The PDK used here is ASAP7 with modified .lib files: the timing, capacitance and power values were changed, while the .lef, .gds and wire RC files are unchanged. All results below are for the modified .lib, and differ from what the original PDK gives.

File: config.mk
export PLATFORM = asap7
export DESIGN_NAME = fp_addsub_unit_flat
export DESIGN_NICKNAME = d
export VERILOG_FILES = /design/src/rtl/fp_addsub_unit_if.sv /design/src/rtl/fp_addsub_unit.sv /design/src/flat_wrapper.sv
export SDC_FILE = /design/constraint.sdc
export NUM_CORES = 2
export LEC_CHECK = 0
export BC_NLDM_LIB_FILES = /design/modified/asap7sc7p5t_AO_RVT_FF_nldm_211120.lib /design/modified/asap7sc7p5t_INVBUF_RVT_FF_nldm_220122.lib /design/modified/asap7sc7p5t_OA_RVT_FF_nldm_211120.lib /design/modified/asap7sc7p5t_SIMPLE_RVT_FF_nldm_211120.lib /design/modified/asap7sc7p5t_SEQ_RVT_FF_nldm_220123.lib
export BUFFER_PORTS_ARGS = -buffer_cell BUFx2_ASAP7_75t_R
export CAP_MARGIN = 15
export CORE_UTILIZATION = 40
export CORNER = BC
export CTS_CLUSTER_SIZE = 28
export DETAILED_ROUTE_END_ITERATION = 12
export PLACE_DENSITY = 0.65
export RECOVER_POWER = 50
export SYNTH_ARGS = -nofsm -noshare
export SYNTH_HDL_FRONTEND = slang
export SYNTH_SLANG_ARGS = --single-unit
File: constraint.sdc
# times in ps, capacitances in fF
create_clock -name clk -period 1450 [get_ports clk]
set_input_delay 217.5 -clock clk [delete_from_list [all_inputs] [get_ports clk]]
set_output_delay 217.5 -clock clk [all_outputs]
set_load 2 [all_outputs]
File: src/rtl/fp_addsub_unit_if.sv
// Request/response bundle for fp_addsub_unit: operands and control in, result and status out.
interface fp_addsub_unit_if;
    logic        start;
    logic [4:0]  fmt;
    logic        sub;
    logic [63:0] FPOperandA;
    logic [63:0] FPOperandB;
    logic        busy;
    logic        done;
    logic [63:0] FPResult;

    modport master (output start, fmt, sub, FPOperandA, FPOperandB,
                    input  busy, done, FPResult);
    modport slave  (input  start, fmt, sub, FPOperandA, FPOperandB,
                    output busy, done, FPResult);
endinterface

File: src/rtl/fp_addsub_unit.sv
// Multi-cycle IEEE-754 single/double adder-subtractor: truncating rounding, denormals flushed,
// one FSM stage per clock (UNPACK, ALIGN, ADD, NORM, PACK).
module fp_addsub_unit (
    input  logic             clk,
    input  logic             rst_n,
    fp_addsub_unit_if.slave  bus
);
    typedef enum logic [2:0] {IDLE, UNPACK, ALIGN, ADD, NORM, PACK} state_t;

    state_t       state_reg;
    logic         busy_reg, done_reg;
    logic [63:0]  result_reg;

    logic [4:0]   fmt_reg;
    logic         sub_reg;
    logic [63:0]  a_reg, b_reg;

    logic         dbl_reg, special_reg;
    logic [63:0]  special_val_reg;
    logic         sign_a_reg, sign_b_reg;
    logic [10:0]  exp_a_reg, exp_b_reg;
    logic [52:0]  man_a_reg, man_b_reg;

    logic         sign_big_reg, sign_small_reg;
    logic [10:0]  exp_big_reg;
    logic [55:0]  man_big_reg, man_small_reg;

    logic         sign_res_reg;
    logic [56:0]  sum_reg;

    logic signed [12:0] exp_norm_reg;
    logic [55:0]  man_norm_reg;
    logic         zero_reg;

    assign bus.busy     = busy_reg;
    assign bus.done     = done_reg;
    assign bus.FPResult = result_reg;

    // ---------------- unpack (from latched operands) ----------------
    logic              is_single, is_double;
    logic [10:0]       emax;
    logic [1:0]        s_u, zero_u, inf_u, nan_u;
    logic [1:0][10:0]  e_u;
    logic [1:0][51:0]  f_u;
    logic [1:0][52:0]  m_u;

    assign is_single = (fmt_reg == 5'h10);
    assign is_double = (fmt_reg == 5'h11);
    assign emax      = is_double ? 11'h7FF : 11'h0FF;

    // Single fractions are left-justified so both formats share one datapath.
    genvar gi;
    generate
        for (gi = 0; gi < 2; gi++) begin : g_unpack
            logic [63:0] opv;
            assign opv        = (gi == 0) ? a_reg : b_reg;
            assign s_u[gi]    = is_double ? opv[63] : opv[31];
            assign e_u[gi]    = is_double ? opv[62:52] : {3'b0, opv[30:23]};
            assign f_u[gi]    = is_double ? opv[51:0] : {opv[22:0], 29'b0};
            assign zero_u[gi] = (e_u[gi] == 11'd0);
            assign inf_u[gi]  = (e_u[gi] == emax) && (f_u[gi] == 52'd0);
            assign nan_u[gi]  = (e_u[gi] == emax) && (f_u[gi] != 52'd0);
            assign m_u[gi]    = zero_u[gi] ? 53'd0 : {1'b1, f_u[gi]};
        end
    endgenerate

    logic        sb_eff;
    logic        special_c;
    logic [63:0] special_val_c, qnan_c;

    assign sb_eff = s_u[1] ^ sub_reg;
    assign qnan_c = is_double ? 64'h7FF8_0000_0000_0000 : 64'h0000_0000_7FC0_0000;

    always_comb begin
        special_c     = 1'b1;
        special_val_c = 64'd0;
        if (!(is_single || is_double)) begin
            special_val_c = 64'd0;
        end else if (nan_u[0] || nan_u[1] || (inf_u[0] && inf_u[1] && (s_u[0] != sb_eff))) begin
            special_val_c = qnan_c;
        end else if (inf_u[0]) begin
            special_val_c = is_double ? {s_u[0], 11'h7FF, 52'd0} : {32'd0, s_u[0], 8'hFF, 23'd0};
        end else if (inf_u[1]) begin
            special_val_c = is_double ? {sb_eff, 11'h7FF, 52'd0} : {32'd0, sb_eff, 8'hFF, 23'd0};
        end else begin
            special_c = 1'b0;
        end
    end

    // ---------------- align ----------------
    logic        a_ge;
    logic [10:0] exp_diff;
    logic [52:0] man_small_c;
    logic [55:0] shifted_c;

    assign a_ge        = {exp_a_reg, man_a_reg} >= {exp_b_reg, man_b_reg};
    assign exp_diff    = a_ge ? (exp_a_reg - exp_b_reg) : (exp_b_reg - exp_a_reg);
    assign man_small_c = a_ge ? man_b_reg : man_a_reg;
    assign shifted_c   = (exp_diff >= 11'd56) ? 56'd0 : ({man_small_c, 3'b000} >> exp_diff);

    // ---------------- normalize ----------------
    logic [5:0]         lz;
    logic               lz_found;
    logic signed [12:0] exp_big_s;

    always_comb begin
        lz       = 6'd56;
        lz_found = 1'b0;
        for (int i = 55; i >= 0; i--) begin
            if (!lz_found && sum_reg[i]) begin
                lz       = 6'(55 - i);
                lz_found = 1'b1;
            end
        end
    end

    assign exp_big_s = $signed({2'b00, exp_big_reg});

    // ---------------- pack ----------------
    logic signed [12:0] emax_s;
    logic [63:0]        pack_c;

    assign emax_s = dbl_reg ? 13'sd2047 : 13'sd255;

    always_comb begin
        pack_c = 64'd0;
        if (special_reg) begin
            pack_c = special_val_reg;
        end else if (zero_reg) begin
            pack_c = 64'd0;
        end else if (exp_norm_reg <= 13'sd0) begin
            pack_c = dbl_reg ? {sign_res_reg, 63'd0} : {32'd0, sign_res_reg, 31'd0};
        end else if (exp_norm_reg >= emax_s) begin
            pack_c = dbl_reg ? {sign_res_reg, 11'h7FF, 52'd0} : {32'd0, sign_res_reg, 8'hFF, 23'd0};
        end else if (dbl_reg) begin
            pack_c = {sign_res_reg, exp_norm_reg[10:0], man_norm_reg[54:3]};
        end else begin
            pack_c = {32'd0, sign_res_reg, exp_norm_reg[7:0], man_norm_reg[54:32]};
        end
    end

    // ---------------- FSM and pipeline registers ----------------
    always_ff @(posedge clk or negedge rst_n) begin
        if (!rst_n) begin
            state_reg       <= IDLE;
            busy_reg        <= 1'b0;
            done_reg        <= 1'b0;
            result_reg      <= 64'd0;
            fmt_reg         <= 5'd0;
            sub_reg         <= 1'b0;
            a_reg           <= 64'd0;
            b_reg           <= 64'd0;
            dbl_reg         <= 1'b0;
            special_reg     <= 1'b0;
            special_val_reg <= 64'd0;
            sign_a_reg      <= 1'b0;
            sign_b_reg      <= 1'b0;
            exp_a_reg       <= 11'd0;
            exp_b_reg       <= 11'd0;
            man_a_reg       <= 53'd0;
            man_b_reg       <= 53'd0;
            sign_big_reg    <= 1'b0;
            sign_small_reg  <= 1'b0;
            exp_big_reg     <= 11'd0;
            man_big_reg     <= 56'd0;
            man_small_reg   <= 56'd0;
            sign_res_reg    <= 1'b0;
            sum_reg         <= 57'd0;
            exp_norm_reg    <= 13'sd0;
            man_norm_reg    <= 56'd0;
            zero_reg        <= 1'b0;
        end else begin
            done_reg <= 1'b0;
            case (state_reg)
                IDLE: begin
                    if (bus.start) begin
                        fmt_reg   <= bus.fmt;
                        sub_reg   <= bus.sub;
                        a_reg     <= bus.FPOperandA;
                        b_reg     <= bus.FPOperandB;
                        busy_reg  <= 1'b1;
                        state_reg <= UNPACK;
                    end
                end
                UNPACK: begin
                    dbl_reg         <= is_double;
                    special_reg     <= special_c;
                    special_val_reg <= special_val_c;
                    sign_a_reg      <= s_u[0];
                    sign_b_reg      <= sb_eff;
                    exp_a_reg       <= e_u[0];
                    exp_b_reg       <= e_u[1];
                    man_a_reg       <= m_u[0];
                    man_b_reg       <= m_u[1];
                    state_reg       <= ALIGN;
                end
                ALIGN: begin
                    sign_big_reg   <= a_ge ? sign_a_reg : sign_b_reg;
                    sign_small_reg <= a_ge ? sign_b_reg : sign_a_reg;
                    exp_big_reg    <= a_ge ? exp_a_reg : exp_b_reg;
                    man_big_reg    <= {(a_ge ? man_a_reg : man_b_reg), 3'b000};
                    man_small_reg  <= shifted_c;
                    state_reg      <= ADD;
                end
                ADD: begin
                    sum_reg      <= (sign_big_reg == sign_small_reg)
                                    ? ({1'b0, man_big_reg} + {1'b0, man_small_reg})
                                    : ({1'b0, man_big_reg} - {1'b0, man_small_reg});
                    sign_res_reg <= sign_big_reg;
                    state_reg    <= NORM;
                end
                NORM: begin
                    zero_reg     <= (sum_reg == 57'd0);
                    man_norm_reg <= sum_reg[56] ? sum_reg[56:1] : (sum_reg[55:0] << lz);
                    exp_norm_reg <= sum_reg[56] ? (exp_big_s + 13'sd1)
                                                : (exp_big_s - $signed({7'd0, lz}));
                    state_reg    <= PACK;
                end
                PACK: begin
                    result_reg <= pack_c;
                    done_reg   <= 1'b1;
                    // A start already waiting as the result retires is taken at once,
                    // so a held start yields one result every five cycles.
                    if (bus.start) begin
                        fmt_reg   <= bus.fmt;
                        sub_reg   <= bus.sub;
                        a_reg     <= bus.FPOperandA;
                        b_reg     <= bus.FPOperandB;
                        state_reg <= UNPACK;
                    end else begin
                        busy_reg  <= 1'b0;
                        state_reg <= IDLE;
                    end
                end
                default: begin
                    busy_reg  <= 1'b0;
                    state_reg <= IDLE;
                end
            endcase
        end
    end
endmodule

File: src/flat_wrapper.sv
// flat-port wrapper written by rule: the top's interface ports become plain ports
module fp_addsub_unit_flat 
  (clk, rst_n, bus_start, bus_fmt, bus_sub, bus_FPOperandA, bus_FPOperandB, bus_busy, bus_done, bus_FPResult);
  fp_addsub_unit_if bus_i ();
  input  logic clk;
  input  logic rst_n;
  input wire logic [$bits(bus_i.start)-1:0] bus_start;
  input wire logic [$bits(bus_i.fmt)-1:0] bus_fmt;
  input wire logic [$bits(bus_i.sub)-1:0] bus_sub;
  input wire logic [$bits(bus_i.FPOperandA)-1:0] bus_FPOperandA;
  input wire logic [$bits(bus_i.FPOperandB)-1:0] bus_FPOperandB;
  output wire logic [$bits(bus_i.busy)-1:0] bus_busy;
  output wire logic [$bits(bus_i.done)-1:0] bus_done;
  output wire logic [$bits(bus_i.FPResult)-1:0] bus_FPResult;
  assign bus_i.start = bus_start;
  assign bus_i.fmt = bus_fmt;
  assign bus_i.sub = bus_sub;
  assign bus_i.FPOperandA = bus_FPOperandA;
  assign bus_i.FPOperandB = bus_FPOperandB;
  assign bus_busy = bus_i.busy;
  assign bus_done = bus_i.done;
  assign bus_FPResult = bus_i.FPResult;
  fp_addsub_unit u_core (.clk(clk), .rst_n(rst_n), .bus(bus_i));
endmodule
File: asap7_excerpts/config.mk
# Excerpt of asap7/config.mk
# A value set with ?= is a default, which the design's own settings replace.
export DONT_USE_CELLS          = *x1p*_ASAP7* *xp*_ASAP7*
export DONT_USE_CELLS          += SDF* ICG*
export MIN_ROUTING_LAYER       ?= M2
export MIN_CLK_ROUTING_LAYER   ?= M4
export MAX_ROUTING_LAYER       ?= M7
File: asap7_excerpts/tech.lef
# Excerpt of asap7/lef/asap7_tech_1x_201209.lef
LAYER M2
  TYPE ROUTING ;
  DIRECTION HORIZONTAL ;
  WIDTH 0.018 ;
  PITCH 0.045 0.036 ;
END M2
LAYER M3
  TYPE ROUTING ;
  DIRECTION VERTICAL ;
  PITCH 0.036 ;
  WIDTH 0.018 ;
END M3
LAYER M4
  TYPE ROUTING ;
  DIRECTION HORIZONTAL ;
  PITCH 0.048 ;
  WIDTH 0.024 ;
END M4
LAYER M5
  TYPE ROUTING ;
  DIRECTION VERTICAL ;
  PITCH 0.048 ;
  WIDTH 0.024 ;
END M5
LAYER M6
  TYPE ROUTING ;
  DIRECTION HORIZONTAL ;
  PITCH 0.064 ;
  WIDTH 0.032 ;
END M6
LAYER M7
  TYPE ROUTING ;
  DIRECTION VERTICAL ;
  PITCH 0.064 ;
  WIDTH 0.032 ;
  TYPE ROUTING ;
  DIRECTION VERTICAL ;
END M7
# Excerpt of asap7/lef/asap7sc7p5t_28_R_1x_220121a.lef
SITE asap7sc7p5t
  CLASS CORE ;
  SIZE 0.054 BY 0.270 ;
END asap7sc7p5t
File: asap7_excerpts/setRC.tcl
# Excerpt of asap7/setRC.tcl
# Resistance in kohm and capacitance in fF, per um of wire. Final timing uses extracted values instead.
set_layer_rc -layer M2 -resistance 4.62311E-02 -capacitance 1.84542E-01
set_layer_rc -layer M3 -resistance 3.63251E-02 -capacitance 1.53955E-01
set_layer_rc -layer M4 -resistance 2.03083E-02 -capacitance 1.89434E-01
set_layer_rc -layer M5 -resistance 1.93005E-02 -capacitance 1.71593E-01
set_layer_rc -layer M6 -resistance 1.18619E-02 -capacitance 1.76146E-01
set_layer_rc -layer M7 -resistance 1.25311E-02 -capacitance 1.47030E-01
set_wire_rc -signal -resistance 3.23151E-02 -capacitance 1.73323E-01
set_wire_rc -clock -resistance 5.13971E-02 -capacitance 1.44549E-01
File: asap7_excerpts/modified/cells.lib
/* modified .lib (not the original values) */
/* An excerpt, not the whole library; the values are the modified ones that the flow read. It holds,
   for a selection of cell families, the type with the most instances after synthesis. It also
   covers part of the worst setup path after synthesis. Delay tables are given for some arcs of that
   path, cut to the rows and columns near its slews and loads. Where several tables fit an arc's
   edges, the slowest sets its delay; tables that set no delay on this path are left out. The other
   tables are samples, cut to their first index points. Units and nominal conditions, the same in
   each file, are given once. Everything else is left out. */
/* /design/modified/asap7sc7p5t_AO_RVT_FF_nldm_211120.lib (modified) */
library (asap7sc7p5t_AO_RVT_FF_nldm_211120) {
  delay_model : table_lookup;
  capacitive_load_unit (1,ff);
  leakage_power_unit : "1pW";
  time_unit : "1ps";
  voltage_unit : "1V";
  input_threshold_pct_fall : 50;
  input_threshold_pct_rise : 50;
  nom_voltage : 0.77;
  output_threshold_pct_fall : 50;
  output_threshold_pct_rise : 50;
  slew_lower_threshold_pct_fall : 10;
  slew_lower_threshold_pct_rise : 10;
  slew_upper_threshold_pct_fall : 90;
  slew_upper_threshold_pct_rise : 90;
  lu_table_template (delay_template_7x7_x1) {
    variable_1 : input_net_transition;
    variable_2 : total_output_net_capacitance;
  }
  power_lut_template (power_template_7x7_x1) {
    variable_1 : input_transition_time;
    variable_2 : total_output_net_capacitance;
  }
  cell (AO21x1_ASAP7_75t_R) {
    area : 0.08748;
    leakage_power () {
      value : 88.5763;
    }
    pin (Y) {
      direction : output;
      function : "(A1 * A2) + (B)";
      timing () {
        related_pin : "A2";
        timing_sense : positive_unate;
        timing_type : combinational;
        cell_rise (delay_template_7x7_x1) {
          index_1 ("10, 20, 40");
          index_2 ("0.72, 1.44");
          values ( \
            "16.2521, 18.9276", \
            "18.8131, 21.554", \
            "21.9984, 24.7236" \
          );
        }
      }
      internal_power () {
        related_pin : "B";
        when : "(!A1 * !A2)";
        rise_power (power_template_7x7_x1) {
          index_1 ("5, 10, 20");
          index_2 ("0.72, 1.44, 2.88");
          values ( \
            "0.151967, 0.159116, 0.165316", \
            "0.14467, 0.150553, 0.15697", \
            "0.140398, 0.14573, 0.152507" \
          );
        }
      }
    }
    pin (A1) {
      direction : input;
      capacitance : 0.719209;
    }
    pin (A2) {
      direction : input;
      capacitance : 0.735641;
    }
    pin (B) {
      direction : input;
      capacitance : 0.735977;
    }
  }
}
/* /design/modified/asap7sc7p5t_INVBUF_RVT_FF_nldm_220122.lib (modified) */
library (asap7sc7p5t_INVBUF_RVT_FF_nldm_211120) {
  lu_table_template (delay_template_7x7_x1) {
    variable_1 : input_net_transition;
    variable_2 : total_output_net_capacitance;
  }
  cell (BUFx2_ASAP7_75t_R) {
    area : 0.0729;
    leakage_power () {
      value : 99.1556;
    }
    pin (Y) {
      direction : output;
      function : "A";
      timing () {
        related_pin : "A";
        timing_sense : positive_unate;
        timing_type : combinational;
        cell_fall (delay_template_7x7_x1) {
          index_1 ("20, 40, 80");
          index_2 ("5.76, 11.52, 23.04");
          values ( \
            "41.3278, 53.1229, 76.1501", \
            "49.9002, 61.8502, 84.9068", \
            "61.7206, 74.0014, 96.9968" \
          );
        }
      }
    }
    pin (A) {
      direction : input;
      capacitance : 0.513567;
    }
  }
  cell (INVx1_ASAP7_75t_R) {
    area : 0.04374;
    leakage_power () {
      value : 52.1859;
    }
    pin (Y) {
      direction : output;
      function : "!A";
      timing () {
        related_pin : "A";
        timing_sense : negative_unate;
        timing_type : combinational;
        cell_fall (delay_template_7x7_x1) {
          index_1 ("5, 10, 20, 40");
          index_2 ("5.76, 11.52");
          values ( \
            "20.991, 38.0225", \
            "23.0075, 40.0073", \
            "27.199, 44.0773", \
            "34.8799, 52.3608" \
          );
        }
      }
    }
    pin (A) {
      direction : input;
      capacitance : 0.656367;
    }
  }
}
/* /design/modified/asap7sc7p5t_OA_RVT_FF_nldm_211120.lib (modified) */
library (asap7sc7p5t_OA_RVT_FF_nldm_211120) {
  lu_table_template (delay_template_7x7_x1) {
    variable_1 : input_net_transition;
    variable_2 : total_output_net_capacitance;
  }
  power_lut_template (power_template_7x7_x1) {
    variable_1 : input_transition_time;
    variable_2 : total_output_net_capacitance;
  }
  cell (OA211x2_ASAP7_75t_R) {
    area : 0.11664;
    leakage_power () {
      value : 116.462;
    }
    pin (Y) {
      direction : output;
      function : "(A1 * B * C) + (A2 * B * C)";
      internal_power () {
        related_pin : "C";
        when : "(!A1 * A2 * B)";
        rise_power (power_template_7x7_x1) {
          index_1 ("5, 10");
          index_2 ("1.44, 2.88, 5.76");
          values ( \
            "0.290245, 0.297833, 0.309511", \
            "0.287554, 0.294884, 0.306664" \
          );
        }
      }
    }
    pin (A1) {
      direction : input;
      capacitance : 0.611518;
    }
    pin (A2) {
      direction : input;
      capacitance : 0.644573;
    }
    pin (B) {
      direction : input;
      capacitance : 0.493829;
    }
    pin (C) {
      direction : input;
      capacitance : 0.505405;
    }
  }
  cell (OA21x2_ASAP7_75t_R) {
    area : 0.10206;
    pin (Y) {
      direction : output;
      function : "(A1 * B) + (A2 * B)";
      timing () {
        related_pin : "B";
        timing_sense : positive_unate;
        timing_type : combinational;
        when : "(A1 * !A2)";
        cell_rise (delay_template_7x7_x1) {
          index_1 ("5, 10, 20, 40");
          index_2 ("1.44, 2.88");
          values ( \
            "29.8459, 34.5396", \
            "31.5352, 36.2259", \
            "34.8341, 39.5182", \
            "39.9519, 44.7582" \
          );
        }
      }
    }
    pin (A1) {
      direction : input;
      capacitance : 0.698743;
    }
    pin (A2) {
      direction : input;
      capacitance : 0.732794;
    }
    pin (B) {
      direction : input;
      capacitance : 0.719043;
    }
  }
}
/* /design/modified/asap7sc7p5t_SIMPLE_RVT_FF_nldm_211120.lib (modified) */
library (asap7sc7p5t_SIMPLE_RVT_FF_nldm_250407) {
  lu_table_template (delay_template_7x7) {
    variable_1 : input_net_transition;
    variable_2 : total_output_net_capacitance;
  }
  cell (AND2x2_ASAP7_75t_R) {
    area : 0.08748;
    cell_leakage_power : 155.362;
    leakage_power () {
      value : 155.362;
    }
    pin (Y) {
      direction : output;
      function : "(A * B)";
    }
    pin (A) {
      direction : input;
      capacitance : 0.689943;
    }
    pin (B) {
      direction : input;
      capacitance : 0.703953;
    }
  }
  cell (AND3x1_ASAP7_75t_R) {
    area : 0.08748;
    pin (Y) {
      direction : output;
      function : "(A * B * C)";
      timing () {
        related_pin : "A";
        timing_sense : positive_unate;
        timing_type : combinational;
        cell_rise (delay_template_7x7) {
          index_1 ("20, 40");
          index_2 ("1.44, 2.88");
          values ( \
            "34.1266, 40.9012", \
            "39.3543, 46.3036" \
          );
        }
      }
    }
    pin (A) {
      direction : input;
      capacitance : 0.797053;
    }
    pin (B) {
      direction : input;
      capacitance : 0.747185;
    }
    pin (C) {
      direction : input;
      capacitance : 0.787409;
    }
  }
  cell (FAx1_ASAP7_75t_R) {
    area : 0.20412;
    pin (CON) {
      direction : output;
      function : "(!A * !B) + (!A * !CI) + (!B * !CI)";
      timing () {
        related_pin : "B";
        timing_sense : negative_unate;
        timing_type : combinational;
        when : "(!A * CI)";
        cell_rise (delay_template_7x7) {
          index_1 ("40, 80");
          index_2 ("1.44, 2.88, 5.76");
          values ( \
            "50.9162, 64.7346, 90.8565", \
            "65.8378, 83.6199, 113.18" \
          );
        }
      }
    }
    pin (SN) {
      direction : output;
      function : "(A * B * !CI) + (A * !B * CI) + (!A * B * CI) + (!A * !B * !CI)";
    }
    pin (A) {
      direction : input;
      capacitance : 2.4315;
    }
    pin (B) {
      direction : input;
      capacitance : 2.66796;
    }
    pin (CI) {
      direction : input;
      capacitance : 1.96504;
    }
  }
  cell (MAJx2_ASAP7_75t_R) {
    area : 0.13122;
    cell_leakage_power : 129.735;
    leakage_power () {
      value : 129.735;
    }
    pin (Y) {
      direction : output;
      function : "(A * B) + (A * C) + (B * C)";
    }
    pin (A) {
      direction : input;
      capacitance : 0.785506;
    }
    pin (B) {
      direction : input;
      capacitance : 1.48833;
    }
    pin (C) {
      direction : input;
      capacitance : 1.2817;
    }
  }
  cell (NAND2x1_ASAP7_75t_R) {
    area : 0.08748;
    cell_leakage_power : 78.8646;
    leakage_power () {
      value : 78.8646;
    }
    pin (Y) {
      direction : output;
      function : "(!A) + (!B)";
      timing () {
        related_pin : "A";
        timing_sense : negative_unate;
        timing_type : combinational;
        cell_rise (delay_template_7x7) {
          index_1 ("5, 10");
          index_2 ("0.72, 1.44");
          values ( \
            "15.5874, 19.612", \
            "18.8819, 22.9305" \
          );
        }
      }
    }
    pin (A) {
      direction : input;
      capacitance : 1.11135;
    }
    pin (B) {
      direction : input;
      capacitance : 1.11297;
    }
  }
  cell (NOR2x1_ASAP7_75t_R) {
    area : 0.08748;
    cell_leakage_power : 53.2126;
    leakage_power () {
      value : 53.2126;
    }
    pin (Y) {
      direction : output;
      function : "(!A * !B)";
      timing () {
        related_pin : "A";
        timing_sense : negative_unate;
        timing_type : combinational;
        cell_rise (delay_template_7x7) {
          index_1 ("5, 10, 20");
          index_2 ("0.72, 1.44");
          values ( \
            "7.96274, 10.1797", \
            "9.39302, 11.6807", \
            "11.2357, 13.9633" \
          );
        }
      }
    }
    pin (A) {
      direction : input;
      capacitance : 1.14391;
    }
    pin (B) {
      direction : input;
      capacitance : 1.1594;
    }
  }
  cell (OR2x2_ASAP7_75t_R) {
    area : 0.08748;
    pin (Y) {
      direction : output;
      function : "(A) + (B)";
      timing () {
        related_pin : "B";
        timing_sense : positive_unate;
        timing_type : combinational;
        cell_rise (delay_template_7x7) {
          index_1 ("5, 10, 20");
          index_2 ("1.44, 2.88, 5.76");
          values ( \
            "20.5553, 24.1274, 30.4208", \
            "22.8654, 26.4307, 32.7318", \
            "27.0853, 30.6465, 36.951" \
          );
        }
      }
    }
    pin (A) {
      direction : input;
      capacitance : 0.533931;
    }
    pin (B) {
      direction : input;
      capacitance : 0.531999;
    }
  }
  cell (OR3x1_ASAP7_75t_R) {
    area : 0.08748;
    cell_leakage_power : 87.368;
    leakage_power () {
      value : 87.368;
    }
    pin (Y) {
      direction : output;
      function : "(A) + (B) + (C)";
    }
    pin (A) {
      direction : input;
      capacitance : 0.607936;
    }
    pin (B) {
      direction : input;
      capacitance : 0.570264;
    }
    pin (C) {
      direction : input;
      capacitance : 0.601029;
    }
  }
  cell (TIEHIx1_ASAP7_75t_R) {
    area : 0.04374;
    cell_leakage_power : 1.02052;
    leakage_power () {
      value : 1.02052;
    }
    pin (H) {
      direction : output;
      function : "1";
    }
  }
  cell (XNOR2x2_ASAP7_75t_R) {
    area : 0.16038;
    cell_leakage_power : 165.171;
    leakage_power () {
      value : 165.171;
    }
    pin (Y) {
      direction : output;
      function : "(A * B) + (!A * !B)";
      timing () {
        related_pin : "B";
        timing_sense : non_unate;
        timing_type : combinational;
        cell_rise (delay_template_7x7) {
          index_1 ("5, 10, 20");
          index_2 ("1.44, 2.88, 5.76");
          values ( \
            "29.8122, 33.1536, 39.1248", \
            "31.9696, 35.3007, 41.2791", \
            "35.842, 39.1711, 45.154" \
          );
        }
      }
    }
    pin (A) {
      direction : input;
      capacitance : 0.952371;
    }
    pin (B) {
      direction : input;
      capacitance : 0.892619;
    }
  }
}
/* /design/modified/asap7sc7p5t_SEQ_RVT_FF_nldm_220123.lib (modified) */
library (asap7sc7p5t_SEQ_RVT_FF_nldm_220123) {
  lu_table_template (delay_template_7x7) {
    variable_1 : input_net_transition;
    variable_2 : total_output_net_capacitance;
  }
  power_lut_template (passive_power_template_7x1) {
    variable_1 : input_transition_time;
  }
  cell (DFFASRHQNx1_ASAP7_75t_R) {
    area : 0.37908;
    leakage_power () {
      value : 171.604;
    }
    pin (QN) {
      direction : output;
      function : "IQN";
      timing () {
        related_pin : "CLK";
        timing_sense : non_unate;
        timing_type : rising_edge;
        cell_rise (delay_template_7x7) {
          index_1 ("5, 10, 20");
          index_2 ("0.72, 1.44");
          values ( \
            "71.6712, 78.5231", \
            "74.6105, 81.4819", \
            "79.8636, 86.7358" \
          );
        }
      }
    }
    pin (CLK) {
      direction : input;
      capacitance : 0.508184;
      internal_power () {
        when : "(!D * !RESETN * !SETN * !QN)";
        rise_power (passive_power_template_7x1) {
          index_1 ("5, 10");
          values ( \
            "0.40809, 0.402185" \
          );
        }
      }
    }
    pin (D) {
      direction : input;
      capacitance : 0.629663;
    }
    pin (RESETN) {
      direction : input;
      capacitance : 0.810938;
    }
    pin (SETN) {
      direction : input;
      capacitance : 1.1761;
    }
    ff (IQN,IQNN) {
      clear : "!SETN";
      clocked_on : "CLK";
      next_state : "!D";
      preset : "!RESETN";
    }
  }
}
# results with the modified .lib
Use of the excerpt's cells after synthesis
{ "synth_cell_usage": {"columns": ["cell", "count", "area_um2"], "rows": [
  ["AO21x1", 705, 61.673],
  ["DFFASRHQNx1", 587, 222.520],
  ["BUFx2", 461, 33.607],
  ["INVx1", 385, 16.840],
  ["OA211x2", 325, 37.908],
  ["AND2x2", 319, 27.906],
  ["OA21x2", 250, 25.515],
  ["NAND2x1", 224, 19.596],
  ["NOR2x1", 213, 18.633],
  ["OR3x1", 190, 16.621],
  ["OR2x2", 187, 16.359],
  ["AND3x1", 136, 11.897],
  ["MAJx2", 123, 16.140],
  ["XNOR2x2", 113, 18.123],
  ["FAx1", 1, 0.204],
  ["TIEHIx1", 1, 0.044],
  ["other types (32)", 930, 127.269],
  ["total", 5150, 670.855]
]} }

Cell delays on the worst setup path before layout
No wires, ideal clock.
{ "synth_launch": {"kind": "reg-to-reg", "launch_clock_arrival_ps": 0.0} }
{ "synth_path_arcs": {"columns": ["cell", "pins", "edge_in_out", "input_transition_ps", "fanout", "output_load_fF", "arc_delay_ps"], "rows": [
  ["DFFASRHQNx1", "CLK to QN", "rise to rise", 0.0, 1, 0.51, 66.8],
  ["BUFx2", "A to Y", "rise to rise", 23.3, 7, 6.60, 43.2],
  ["AND4x1", "A to Y", "rise to rise", 38.8, 5, 4.33, 58.5],
  ["AND4x2", "C to Y", "rise to rise", 48.3, 7, 5.80, 61.5],
  ["AND3x1", "C to Y", "rise to rise", 39.5, 2, 1.49, 35.7],
  ["AND3x1", "A to Y", "rise to rise", 21.4, 3, 1.94, 36.8],
  ["OA21x2", "B to Y", "rise to rise", 25.2, 2, 1.14, 35.2],
  ["OR2x2", "B to Y", "rise to rise", 16.3, 4, 3.16, 29.7],
  ["INVx1", "A to Y", "rise to fall", 19.5, 9, 6.18, 28.2],
  ["BUFx2", "A to Y", "fall to fall", 42.1, 10, 6.09, 51.2],
  ["BUFx2", "A to Y", "fall to fall", 32.5, 10, 9.77, 54.9],
  ["FAx1", "B to CON", "fall to rise", 46.8, 2, 2.42, 63.4],
  ["MAJx2", "B to Y", "rise to rise", 85.2, 1, 1.28, 57.4],
  ["MAJx2", "C to Y", "rise to rise", 17.8, 2, 2.17, 36.9],
  ["MAJx2", "C to Y", "rise to rise", 21.7, 1, 1.28, 35.2],
  ["MAJx2", "C to Y", "rise to rise", 17.7, 2, 1.09, 33.4],
  ["OR2x2", "B to Y", "rise to rise", 15.1, 2, 1.44, 25.0],
  ["OA21x2", "B to Y", "rise to rise", 13.3, 1, 0.89, 30.8],
  ["XNOR2x2", "B to Y", "rise to rise", 14.6, 1, 0.74, 32.1],
  ["AO21x1", "A2 to Y", "rise to rise", 11.7, 1, 0.63, 16.4]
]} }
{ "synth_path_end": {"arrival_ps": 832.4, "required_time_ps": 1421.0, "path_slack_ps": 588.6} }

# results with the modified .lib
==> flow_metrics.py <==
metrics = {
    "status": {
        "outcome": "complete, but fails checks",
        "failed_checks": "max-capacitance violations, max-slew violations",
    },
    "sta": {
        "worstMarginPinSlew_ps": 661,
        "relSlewSlack_pct": -107,
        "fin_skew_ps": 14.1,
        "hold_viol_final": 0,
        "period_share_pct": 83.3,
        "finalSetupViolations": 0,
        "tns_ps": 0,
        "timing.final.ws_setup_ps": 241,
        "slew_viol_final": 616,
        "rsz0062_at_grt": "false",
        "post-route-min-period_ps": 1209,
        "fmax_ghz": 0.827,
    },
    "yosys": {
        "synth.distinct_cells": 48,
        "synthTopCellsByArea": "DFFASRHQNx1 (33%), AO21x1 (9.2%), OA211x2 (5.7%), BUFx2 (5.0%), AND2x2 (4.2%)",
        "synth_top_area_share_pct": 33.2,
        "seq_area_frac_synth_pct": 33.2,
        "synth_top_cell_by_area": "DFFASRHQNx1",
        "yosysWarnings": 1,
        "syn_inst": 5150,
        "ys_ff_latch": 587,
        "synthesis.area_sq_um": 671,
        "async_flop_share_pct": 100,
        "ys.flop_type": "DFFASRHQNx1",
        "syn_area_per_cell_sq_um": 0.130,
    },
    "cells_and_area": {
        "num-fill-cells": 8337,
        "area_growth_pct": 5.16,
        "drive_gt1_share_pct": 31.9,
        "fin_area_sq_um": 705,
        "final_cell_mix": "AO21x1 (704), DFFASRHQNx1 (587), TIEHIx1 (587)",
        "nets": 5681,
        "final_common_cell": "AO21x1",
        "n_antenna_cell": 0,
        "finalNonFillerCells": 5946,
    },
    "floorplan": {
        "die_h_um": 43.0,
        "rows": 151,
        "die-width_um": 43.0,
        "placeableCoreArea_sq_mm": 0.00167,
        "dieArea_sq_mm": 0.00184,
        "start_util_pct": 40.3,
        "io_pins": 203,
    },
    "run": {
        "max_cap_viol_count": 2,
    },
    "worst_setup_path": {
        "crit_top_cell": "OA21x2",
        "arrival_ps": 1314,
        "crit_type": "flop to flop",
        "path_max_fanout": 68,
        "cp-end-kind": "flop",
        "cp_top_family": "simple AND/OR/NAND/NOR gates",
        "critPathLaunchType": "flop",
        "crit_buf_inv": 1,
        "r2r_setup_slack_ps": 241,
        "crit_required_ps": 1556,
        "cp_cell_sequence": "INVx1 -> NAND2x1 -> AND2x4 -> AND5x2 -> AND4x1 -> AND5x2 -> OAI21x1 -> AND2x4 -> OA21x2 -> XOR2x2 -> NAND2x1 -> OA22x2 -> OA211x2 -> OA21x2 -> OA21x2 -> AO221x1",
        "slowest_stage": "NAND2x1",
        "max_stage_delay_ps": 111,
    },
    "grt": {
        "grt_first_pass_wirelength_um": 27000,
        "grt-ovfl-total": 0,
        "grt_pass1_vias": 43600,
        "grt_usage_pct": 11.6,
        "grt_max_degree": 87,
        "grtUsagem4_pct": 3.12,
        "grtUsagem2_pct": 28.5,
        "m3_usage_pct": 23.0,
        "top_usage_layer": "M2",
    },
    "route": {
        "drtIter0Drc": 1731,
        "dr.pass1.iters": 5,
        "avgRoutedWirePerCell_um": 3.13,
        "wirelength_um": 18600,
        "final_antenna_net_count": 0,
        "drc": 0,
        "via_count": 51600,
        "routed_via_density": 8.68,
    },
    "clock_network": {
        "cts_resized": 0,
        "hold_buffers": 0,
        "cts-root-buf": "BUFx8",
        "postCtsSetupRepairBufs": 0,
        "path_clk_slew_ps": 23,
        "numCtsBuffers": 36,
        "htree_num_levels": 2,
        "insertion_delay_ps": 139,
        "cts_buffer_depth": 3,
        "cts.sinks": 587,
        "cts_tree": "built",
    },
    "placement": {
        "hpwl_um": 14400,
        "postPlaceCellArea_sq_um": 692,
        "gp_congestion": 0.634,
        "io_buffer_count": 202,
        "dp_cells": 5883,
        "place_ws_ps": 259,
    },
    "hold_path": {
        "min_path_type": "flop to flop",
    },
}
## routing by layer
| metal | part of all wire, % | up-vias | routed length (um) |
|---|---|---|---|
| M1 | - | 18400 | - |
| M2 | 38 | 29100 | 7000 |
| M3 | 48 | 3753 | 8950 |
| M4 | 12 | 293 | 2200 |
| M5 | 2.6 | 2 | 487 |
| M6 | 0.011 | 0 | 2 |
| M7 | 0 | - | 0 |
## cells by family (layout without fill, tap and decap cells)
| logic type | count (synthesis) | in the layout | share of synthesized area (%) |
|---|---|---|---|
| AO/OA/AOI/OAI | 1909 | 1909 | 31.8 |
| XOR/XNOR | 166 | 166 | 3.98 |
| adder cells (fa/ha/maj) | 124 | 124 | 2.44 |
| buffers and inverters | 889 | 721 | 8.22 |
| flip-flops | 587 | 587 | 33.2 |
| other | 1 | 587 | 0.00652 |
| AND/OR/NAND/NOR | 1474 | 1474 | 20.4 |
## final timing paths
check | from | endpoint | cells past startpoint
max in group asynchronous | rst_n | u_core.bus.FPResult[5]$_DFFE_PN0P_ | 3
min in group asynchronous | rst_n | u_core.b_reg[28]$_DFFE_PN0P_ | 1
min | u_core.bus.FPResult[25]$_DFFE_PN0P_ | u_core.bus.FPResult[25]$_DFFE_PN0P_ | 1
min reg2reg | u_core.bus.FPResult[25]$_DFFE_PN0P_ | u_core.bus.FPResult[25]$_DFFE_PN0P_ | 1
max | u_core.exp_b_reg[0]$_DFFE_PN0P_ | u_core.man_small_reg[23]$_DFFE_PN0P_ | 16
max reg2reg | u_core.exp_b_reg[0]$_DFFE_PN0P_ | u_core.man_small_reg[23]$_DFFE_PN0P_ | 16
## cells in the mapped netlist (all sizes together) (18+ instances only)
master	instances
AND2	319
AND3	136
AND4	85
AND5	25
AO21	705
AO22	25
AO221	54
AO32	43
AOI21	102
AOI211	38
AOI22	70
BUF	504
DFFASRHQN	587
INV	385
MAJ	123
NAND2	227
NOR2	213
NOR3	57
OA21	250
OA211	325
OA22	21
OAI21	81
OAI22	158
OR2	187
OR3	190
OR4	18
XNOR2	117
XOR2	49
## stage by stage
stage | utilization (%) | hold slack, ps
after detailed placement | 41.5 | 72.3
final | 42.3 | 72.6
after global routing | 42.3 | 72.9
after global placement | 41.5 | 72.0
after CTS | 42.4 | 72.6
after floorplan | - | 70.0
## layout make-up
class	instances	area (sq um)	area share [%]
Sequential cell	587	223	31.5
Clock inverter	20	2.83	0.401
Tie cell	587	25.7	3.64
Inverter	385	16.9	2.39
Multi-Input combinational cell	3673	394	55.8
Timing Repair Buffer	273	21.4	3.03
Tap cell	378	11.0	1.56
Clock buffer	43	11.4	1.61
Power is left out: the tool's default activity adds up to more than one toggle a clock period on the data nets, which glitch-free logic cannot reach.
